<file path="src/rtl/wb_mem_arbiter_pkg.sv">
// Shared line-transaction types and owner encoding for the wishbone memory arbiter.
package wb_mem_arbiter_pkg;

    typedef logic [127:0] lc3b_line;
    typedef logic [11:0]  lc3b_line_addr;
    typedef logic [15:0]  lc3b_line_sel;

    localparam logic OWNER_M0 = 1'b0;
    localparam logic OWNER_M1 = 1'b1;

    // On contention the master that did not own the previous transaction wins.
    function automatic logic pick_owner(input logic req0, input logic req1, input logic last_owner);
        if (req0 && req1) begin
            return ~last_owner;
        end else if (req1) begin
            return OWNER_M1;
        end else begin
            return OWNER_M0;
        end
    endfunction

endpackage

</file>
<file path="src/rtl/wb_arb_watchdog.sv">
// Transaction watchdog: counts enabled cycles since the last clear and flags the
// TIMEOUT-th one.
module wb_arb_watchdog
    import wb_mem_arbiter_pkg::*;
#(
    parameter int TIMEOUT = 64
) (
    input  logic clk,
    input  logic rst,
    input  logic i_clear,
    input  logic i_enable,
    output logic o_expire
);

    localparam int CW = $clog2(TIMEOUT);
    localparam logic [CW-1:0] LAST = CW'(TIMEOUT - 1);

    logic [CW-1:0] r_count;

    always_ff @(posedge clk or posedge rst) begin
        if (rst) begin
            r_count <= '0;
        end else if (i_clear) begin
            r_count <= '0;
        end else if (i_enable && (r_count != LAST)) begin
            r_count <= r_count + CW'(1);
        end
    end

    assign o_expire = i_enable & (r_count == LAST);

endmodule

</file>
<file path="src/rtl/wb_mem_arbiter.sv">
// Round-robin arbiter sharing the memory wishbone port between the L1 miss path (m0)
// and the stream buffer (m1). States: IDLE = arbitrate | BUSY = owner on bus | RELEASE = bubble.
module wb_mem_arbiter
    import wb_mem_arbiter_pkg::*;
#(
    parameter int TIMEOUT = 64
) (
    input  logic         clk,
    input  logic         rst,
    input  logic         i_m0_cyc,
    input  logic         i_m0_stb,
    input  logic         i_m0_we,
    input  logic [11:0]  i_m0_adr,
    input  logic [127:0] i_m0_dat,
    input  logic [15:0]  i_m0_sel,
    output logic [127:0] o_m0_dat,
    output logic         o_m0_ack,
    output logic         o_m0_rty,
    input  logic         i_m1_cyc,
    input  logic         i_m1_stb,
    input  logic         i_m1_we,
    input  logic [11:0]  i_m1_adr,
    input  logic [127:0] i_m1_dat,
    input  logic [15:0]  i_m1_sel,
    output logic [127:0] o_m1_dat,
    output logic         o_m1_ack,
    output logic         o_m1_rty,
    output logic         o_mem_cyc,
    output logic         o_mem_stb,
    output logic         o_mem_we,
    output logic [11:0]  o_mem_adr,
    output logic [127:0] o_mem_dat,
    output logic [15:0]  o_mem_sel,
    input  logic [127:0] i_mem_dat,
    input  logic         i_mem_ack,
    input  logic         i_mem_rty,
    output logic         o_timeout
);

    typedef enum logic [1:0] {IDLE, BUSY, RELEASE} arb_state_t;

    arb_state_t    r_state;
    arb_state_t    w_next_state;
    logic          r_owner;
    logic          r_last_owner;
    logic          w_req0;
    logic          w_req1;
    logic          w_busy;
    logic          w_resp;
    logic          w_expire;
    logic          w_wd_rty;
    logic          w_own_cyc;
    logic          w_own_stb;
    logic          w_own_we;
    lc3b_line_addr w_own_adr;
    lc3b_line      w_own_dat;
    lc3b_line_sel  w_own_sel;

    assign w_req0 = i_m0_cyc & i_m0_stb;
    assign w_req1 = i_m1_cyc & i_m1_stb;
    assign w_busy = (r_state == BUSY);
    assign w_resp = i_mem_ack | i_mem_rty;

    assign w_own_cyc = (r_owner == OWNER_M1) ? i_m1_cyc : i_m0_cyc;
    assign w_own_stb = (r_owner == OWNER_M1) ? i_m1_stb : i_m0_stb;
    assign w_own_we  = (r_owner == OWNER_M1) ? i_m1_we  : i_m0_we;
    assign w_own_adr = (r_owner == OWNER_M1) ? i_m1_adr : i_m0_adr;
    assign w_own_dat = (r_owner == OWNER_M1) ? i_m1_dat : i_m0_dat;
    assign w_own_sel = (r_owner == OWNER_M1) ? i_m1_sel : i_m0_sel;

    // A real response in the expiry cycle wins; an aborting owner gets nothing.
    assign w_wd_rty = w_expire & ~w_resp & w_own_cyc;

    wb_arb_watchdog #(
        .TIMEOUT (TIMEOUT)
    ) u_watchdog (
        .clk      (clk),
        .rst      (rst),
        .i_clear  (~w_busy),
        .i_enable (w_busy),
        .o_expire (w_expire)
    );

    always_ff @(posedge clk or posedge rst) begin
        if (rst) begin
            r_state      <= IDLE;
            r_owner      <= OWNER_M0;
            r_last_owner <= OWNER_M1;
        end else begin
            r_state <= w_next_state;
            if ((r_state == IDLE) && (w_req0 || w_req1)) begin
                r_owner <= pick_owner(w_req0, w_req1, r_last_owner);
            end
            if (w_busy && (w_next_state == RELEASE)) begin
                r_last_owner <= r_owner;
            end
        end
    end

    always_comb begin
        w_next_state = r_state;
        case (r_state)
            IDLE:    if (w_req0 || w_req1) w_next_state = BUSY;
            BUSY:    if (w_resp || !w_own_cyc || w_expire) w_next_state = RELEASE;
            RELEASE: w_next_state = IDLE;
            default: w_next_state = IDLE;
        endcase
    end

    always_comb begin
        o_mem_cyc = 1'b0;
        o_mem_stb = 1'b0;
        o_mem_we  = w_own_we;
        o_mem_adr = w_own_adr;
        o_mem_dat = w_own_dat;
        o_mem_sel = w_own_sel;
        o_m0_ack  = 1'b0;
        o_m0_rty  = 1'b0;
        o_m1_ack  = 1'b0;
        o_m1_rty  = 1'b0;
        o_timeout = 1'b0;
        if (w_busy) begin
            o_mem_cyc = w_own_cyc;
            o_mem_stb = w_own_stb;
            o_timeout = w_wd_rty;
            if (r_owner == OWNER_M0) begin
                o_m0_ack = i_mem_ack;
                o_m0_rty = i_mem_rty | w_wd_rty;
            end else begin
                o_m1_ack = i_mem_ack;
                o_m1_rty = i_mem_rty | w_wd_rty;
            end
        end
    end

    assign o_m0_dat = i_mem_dat;
    assign o_m1_dat = i_mem_dat;

endmodule
</file>
<file path="config.mk">
export PLATFORM = ihp-sg13g2
export DESIGN_NAME = wb_mem_arbiter
export DESIGN_NICKNAME = d
export VERILOG_FILES = /design/src/rtl/wb_mem_arbiter_pkg.sv /design/src/rtl/wb_arb_watchdog.sv /design/src/rtl/wb_mem_arbiter.sv
export SDC_FILE = /design/constraint.sdc
export NUM_CORES = 1
export LEC_CHECK = 0
export BUFFER_PORTS_ARGS = -buffer_cell sg13g2_buf_2
export CAP_MARGIN = 40
export CORE_AREA = 20 20 277 280
export DETAILED_ROUTE_END_ITERATION = 12
export DIE_AREA = 0 0 297 300
export HOLD_SLACK_MARGIN = 0.06
export PLACE_DENSITY = 0.35
export REMOVE_ABC_BUFFERS = 1
export SYNTH_ARGS = -nofsm -noshare
export SYNTH_HDL_FRONTEND = slang
export SYNTH_SLANG_ARGS = --single-unit
</file>
<file path="constraint.sdc">
create_clock -name clk -period 1.05 [get_ports clk]
set_input_delay 0.105 -clock clk [delete_from_list [all_inputs] [get_ports clk]]
set_output_delay 0.105 -clock clk [all_outputs]
set_load 0.01 [all_outputs]
</file>
==> run_results.csv, run 1 <==
group,metric,value,unit
timing,fin_hold_ws,0.211,ns
clock_network,cts.clk_slew.worst_paths,0.02,ns
route,ant_nets,0,
synthesis,synth_top_area_share,0.491,
route,totalWireLength,98100,um
placed_design,gp_congestion,0.727,
clock_network,ctsHoldBuffers,0,
timing,rsz0062_at_grt,"yes",
timing,setup_ws,-0.000629,ns
timing,clock.fmax,952,MHz
final_layout,multi_input_area,3340,um2
timing,tightest_slew,0.210,ns
worst_setup_path,crit_arrival,0.95,ns
synthesis,synth_xor_xnor_area_share,0.00247,
synthesis,synth_comb_area_leader,"multiplexers",
placed_design,hpwlAfterDp,92700,um
final_layout,fin_util,0.143,
clock_network,clock_sinks,10,
synthesis,synthMuxAreaShare,0.491,
timing,slew_viol_final,0,
floorplanning,io_pins,870,
worst_setup_path,startpoint_type,"flop",
job,cap_violations,0,
floorplanning,die_h,300,um
global_routing,grt_max_degree,9,
worst_setup_path,crit_path_end_kind,"primary output",
worst_setup_path,crit_type,"reg2out",
final_layout,fillers,4998,
route,routed-via-count,4890,
floorplanning,die_x,297,um
global_routing,first_global_vias,5031,
synthesis,syn_area_per_cell,12.0,um2
timing,drv_fanout,0,
timing,post-route-period-util,1.00,
worst_setup_path,cp.required,0.94,ns
route,drt_iter0_markers,338,
clock_network,cts_inserted_buffers,3,
global_routing,groute.usage.overall,0.138,
run_status,failed_checks,"negative setup slack",
global_routing,metal4_usage,0.0530,
floorplanning,coreArea,66000,um2
timing,finalSetupViolations,1,
power_and_ir_drop,power.density,868,nW/um2
synthesis,ys_warn_count,1,
placed_design,dp_slack,-0.114,ns
final_layout,most-common-layout-cells,"buf_2 (467), mux2_1 (146), buf_8 (28)",
power_and_ir_drop,fin_total_pwr,8.18,mW
clock_network,clkLatencyLatePin,0.12,ns
worst_setup_path,cpMaxStageDelayCell,"mux2_2",
synthesis,synth_compound_area_frac,0.0232,
clock_network,clockRootBuffer,"buf_8",
worst_setup_path,path_cells,"buf_8, buf_16, buf_2, mux2_2, buf_2",
worst_setup_path,crit_path_frequent_cell,"buf_2",
timing,finClkSkew,0.00113,ns
worst_setup_path,cpPeakStageDelay,0.21,ns
synthesis,synth-simple-area-share,0.0433,
global_routing,antenna_found_initial,2,
final_layout,diodes,0,
timing,fin_crit,1.05,ns
floorplanning,initial_core_util,0.0889,
synthesis,seq_area_frac_synth,0.0834,
synthesis,synth_ff_type,"dfrbpq_1",
synthesis,syn_area,5870,um2
power_and_ir_drop,ir_drop,14.1,mV
final_layout,seq_area,492,um2
route,drt-pass1-iter-count,4,
final_layout,final_nets,1199,
min_path,hold_path.class,"in2out",
global_routing,grt.busiest_layer,"Metal2",
floorplanning,dieArea,89100,um2
global_routing,grt_overflow,0,
final_layout,area_growth,60.5,%
synthesis,synth_top_area_cell,"mux2_1",
timing,tns,-0.000629,ns
placed_design,portBuffers,485,
timing,slew_headroom,0.916,
route,drcViolationCount,0,
clock_network,tritoncts,"built",
floorplanning,row_count,68,
synthesis,synth.distinct_cells,23,
route,vias_per_cell,6.55,
global_routing,grt_pass1_wl,111000,um
power_and_ir_drop,power.leakage,3590,nW
run_status,outcome,"finished, violations left",
floorplanning,taps,0,
final_layout,mostFrequentLayoutCell,"buf_2",
global_routing,metal3_usage,0.208,
synthesis,syn-instance-count,491,
clock_network,h-tree-depth,1,
global_routing,grtUsagemetal2,0.242,
final_layout,drive_gt1_frac,0.731,
timing,final-hold-violation-count,0,
clock_network,cts_max_path_buffers,2,
synthesis,synth_area_leaders,"mux2_1 (49%), buf_1 (33%), dfrbpq_1 (8.3%), a21oi_1 (1.5%), buf_2 (1.5%)",
worst_setup_path,crit_fanout,8,
route,drt-wirelength-per-cell,131,um
synthesis,ys_seq_elements,10,
cell usage after synthesis (2+ instances only):
library cell / count
buf_1: 263
mux2_1: 159
a21oi_1: 10
buf_2: 10
dfrbpq_1: 10
and3_1: 5
nand2_1: 5
nor2_1: 4
nor3_1: 4
inv_1: 3
nand3_1: 3
buf_4: 2
buf_8: 2
o21ai_1: 2
power breakdown:
group / switching [mW] / internal [mW]
clock: 0.0984 / 0.210
combinational: 3.11 / 4.11
sequential: 0.0367 / 0.615
total: 3.24 / 4.93
critical path: cells and delay by family, from the launching register on:
family                 cells  cell delay [ns]
multiplexers               1             0.21
buffers and inverters      4             0.41
flip-flops                 1             0.20
repair_timing:
action                                  CTS  global route
endpoints found under the setup margin  131            92
pin swaps                                 2             3
setup buffers                             1             1
gates resized for setup                  56            33
logic make-up after synthesis:
logic type / after synthesis
AOI/OAI and AO/OA: 14
and+or+nand+nor: 27
buffers and inverters: 280
muxes: 159
DFF: 10
xor gates and xnor gates: 1
per-layer routing:
| layer | vias to the layer above | part of all wire | routed length [um] |
|---|---|---|---|
| Metal2 | 2546 | 0.37 | 36700 |
| Metal1 | 1906 | - | - |
| Metal3 | 322 | 0.42 | 41200 |
| Metal4 | 116 | 0.11 | 10300 |
| Metal5 | - | 0.10 | 9880 |
sequential cells by signal, indices dropped and copies added, names as in the netlist:
register            cells
r_owner                 1
u_watchdog.r_count      6
r_last_owner            1
r_state                 2
per-stage QoR:
step | cell area (um2) | std cells
floorplan | 3800 | 214
finish | 9420 | 747
CTS | 9200 | 746
global placement | 8710 | 741
detailed placement | 8720 | 742
global route | 9420 | 747
layout make-up:
cell class | count | area share
Timing Repair Buffer | 530 | 0.584
Multi-Input combinational cell | 201 | 0.354
Sequential cell | 10 | 0.0522
Clock buffer | 3 | 0.00751
Inverter | 3 | 0.00193
path summary, 6_finish.rpt:
check,from,to,slack (ns),depth (start not counted)
max,r_owner,o_mem_dat[30],-0.0006,5
min,i_mem_dat[112],o_m0_dat[112],0.21,0
max reg2reg,r_owner,r_last_owner,0.04,6
min reg2reg,r_state[1],r_state[0],0.31,1
max in group asynchronous,rst,u_watchdog.r_count[2],0.56,3
min in group asynchronous,rst,r_last_owner,0.32,2
Power figures use the tool's default switching activity.
==> run 2, diff against run 1 <==
- CORE_AREA: 20 20 277 280 -> 20 20 279 282
- DIE_AREA: 0 0 297 300 -> 0 0 299 302
- SYNTH_HIERARCHICAL: not set -> 1
==> run 2 against run 1 <==
The flow still finishes with violations (negative setup slack). Clock power rose by 2%. Critical path type unchanged. Hold slack got worse by 0.022 ns. Sequential power rose by 5.7%. Critical endpoint is now o_timeout. Global-route usage fell by 1.8 points. Via count fell by 1.5%. Sequential cell count did not move. Fmax fell by 10%. Largest cell class unchanged. Power rose by 23%. Core utilization rose by 1.2 points. Final area rose by 9.1%.
==> run_results.csv, run 2 <==
group,metric,value,unit
timing,rsz0062_at_grt,"yes",
final_layout,largest_register_ffs,6,
worst_setup_path,cpMaxStageDelayCell,"dfrbpq_1",
synthesis,synth_xor_xnor_area_share,0,
clock_network,ctsHoldBuffers,0,
floorplanning,die_h,302,um
timing,slew_headroom,0.928,
placed_design,portBuffers,485,
synthesis,syn_area_per_cell,12.0,um2
route,routed-wl-metal4,6260,um
final_layout,area_growth,72.7,%
final_layout,seq_area,492,um2
power_and_ir_drop,switching_share,0.377,
final_layout,mostFrequentLayoutCell,"buf_2",
synthesis,ys_seq_elements,10,
worst_setup_path,critPathBufInv,2,
synthesis,synth_comb_area_leader,"multiplexers",
floorplanning,taps,0,
clock_network,clkLatencyLatePin,0.13,ns
global_routing,grt_overflow,0,
timing,drv_fanout,0,
floorplanning,row_count,68,
clock_network,clock_sinks,10,
power_and_ir_drop,power.leakage,3590,nW
placed_design,gp_congestion,0.707,
timing,finalSetupViolations,4,
worst_setup_path,cp_top_family,"simple AND/OR/NAND/NOR gates",
run_status,failed_checks,"negative setup slack",
clock_network,cts_inserted_buffers,3,
synthesis,seq_area_frac_synth,0.0823,
worst_setup_path,cpPeakStageDelay,0.17,ns
power_and_ir_drop,clockPowerShare,0.032,
timing,setup_ws,-0.118,ns
route,totalWireLength,87400,um
timing,fin_hold_ws,0.189,ns
clock_network,tritoncts,"built",
timing,fin_crit,1.17,ns
clock_network,cts.clk_slew.worst_paths,0.03,ns
route,drt-metal2-wl,31200,um
final_layout,final_nets,1228,
floorplanning,coreArea,66500,um2
final_layout,fillers,4971,
worst_setup_path,crit_arrival,1.06,ns
worst_setup_path,r2r_start,"r_state[1]",
worst_setup_path,timing.reg2reg.setup_slack,-0.01,ns
global_routing,first_global_vias,5045,
power_and_ir_drop,ir_drop,11.5,mV
synthesis,synth_area_leaders,"mux2_1 (48%), buf_1 (31%), dfrbpq_1 (8.2%), buf_4 (2.4%), a21oi_1 (1.4%)",
worst_setup_path,startpoint_type,"flop",
synthesis,synth_top_area_share,0.482,
synthesis,synth-simple-area-share,0.0500,
floorplanning,dieArea,90300,um2
final_layout,largest_register,"u_watchdog/r_count",
timing,finClkSkew,0.00358,ns
clock_network,h-tree-depth,1,
synthesis,synthMuxAreaShare,0.485,
route,vias_per_cell,6.21,
floorplanning,io_pins,870,
worst_setup_path,crit_type,"reg2out",
worst_setup_path,crit_fanout,2,
min_path,worstHoldStart,"i_m1_cyc",
power_and_ir_drop,pwr-share-seq,0.068,
synthesis,synth_compound_area_frac,0.0250,
job,cap_violations,0,
power_and_ir_drop,power.density,978,nW/um2
run_status,outcome,"finished, violations left",
timing,post-route-period-util,1.11,
route,drcViolationCount,0,
final_layout,multi_input_area,3420,um2
synthesis,syn_area,5950,um2
floorplanning,initial_core_util,0.0895,
final_layout,drive_gt1_frac,0.738,
synthesis,synth_top_area_cell,"mux2_1",
global_routing,groute.usage.overall,0.120,
timing,clock.fmax,856,MHz
synthesis,synth.distinct_cells,25,
clock_network,clockRootBuffer,"buf_8",
synthesis,syn-instance-count,495,
final_layout,most-common-layout-cells,"buf_2 (442), mux2_1 (126), buf_8 (42)",
power_and_ir_drop,p_sw,3.79,mW
worst_setup_path,cp.required,0.94,ns
synthesis,yosysMostFrequentCell,"buf_1",
final_layout,diodes,0,
worst_setup_path,path_cells,"nand2b_2, inv_2, and3_2, and2_1, nor2b_2, nand2_1, nor3_2, buf_2",
timing,tightest_slew,0.182,ns
final_layout,fin_util,0.155,
power_and_ir_drop,comb_power_share,0.900,
power_and_ir_drop,p_int,6.26,mW
timing,final-hold-violation-count,0,
route,drt-pass1-iter-count,4,
floorplanning,die_x,299,um
global_routing,grt_max_degree,9,
placed_design,hpwlAfterDp,82800,um
route,drt_iter0_markers,202,
worst_setup_path,crit_path_end_kind,"primary output",
route,top_layer,"Metal5",
route,dr_wl_metal3,39000,um
timing,slew_viol_final,0,
clock_network,cts_max_path_buffers,2,
global_routing,grt_pass1_wl,98300,um
route,drt-wirelength-per-cell,113,um
synthesis,synth_ff_type,"dfrbpq_1",
global_routing,antenna_found_initial,0,
route,routed-via-count,4819,
min_path,hold_path.class,"in2reg",
final_layout,top_regs,"u_watchdog/r_count: 6 flops, r_state: 2 flops",
route,ant_nets,0,
worst_setup_path,startpoint,"r_state[1]",
synthesis,ys_warn_count,4,
synthesis,ys_top_cells_by_count,"buf_1 (256), mux2_1 (158), buf_4 (10), dfrbpq_1 (10), a21oi_1 (9)",
run 2: power by group through the flow:
stage	Sequential [mW]	Clock (mW)	Combinational, mW
final	0.688	0.318	9.05
after global routing	0.693	0.334	9.68
after CTS	0.676	0.316	7.63
after detailed placement	0.683	0	7.16
after global placement	0.683	0	7.18
after floorplan	0.863	0	1.90
run 2: worst reg2reg max path, stage delays in order (launching register included):
cell      delay, ns
dfrbpq_1       0.17
nand2b_2       0.10
inv_2          0.03
and3_2         0.08
and2_1         0.08
nor3_1         0.18
nand2_1        0.10
a221oi_1       0.17
run 2: cell type report:
cell class              instances  share of cell area
flip-flops and latches         10              0.0478
multi-input cells             204               0.333
inverters                       7             0.00406
repair buffers                552               0.608
clock buffers                   3             0.00689
run 2: per-stage QoR:
step | total power [mW] | area, um2 | instances | TNS [ns] | worst slack (ns)
6_report | 10.1 | 10300 | 776 | -0.345 | -0.118
5_1_grt | 10.7 | 10300 | 776 | -1.66 | -0.182
4_1_cts | 8.62 | 9240 | 761 | -3.03 | -0.138
3_5_place_dp | 7.84 | 8810 | 757 | -0.227 | -0.0393
3_3_place_gp | 7.86 | 8810 | 757 | -0.286 | -0.0747
2_1_floorplan | 2.76 | 3860 | 221 | -330.69 | -2.31
run 2: timing repair:
action,CTS,global route
pin swaps,3,1
resized for setup,77,94
endpoints found under the setup margin,125,129
cloned,0,0
setup buffers,1,15
run 2: path summary, 6_finish.rpt:
kind | to | cells after the start
max | o_timeout | 8
min | r_owner | 3
max reg2reg | r_state[0] | 7
min reg2reg | r_last_owner | 1
max in group asynchronous | u_watchdog/r_count[4] | 2
min in group asynchronous | r_owner | 2
run 2: logic make-up after synthesis:
kind of cell           after synthesis
AND/OR/NAND/NOR                     30
AO/OA/AOI/OAI                       15
flip-flops                          10
multiplexers                       159
buffers and inverters              281
run 2: per-layer routing:
layer | track usage | up-vias
Metal5 | 0.0571 | -
Metal4 | 0.0271 | 144
Metal3 | 0.192 | 271
Metal2 | 0.200 | 2424
Metal1 | - | 1980
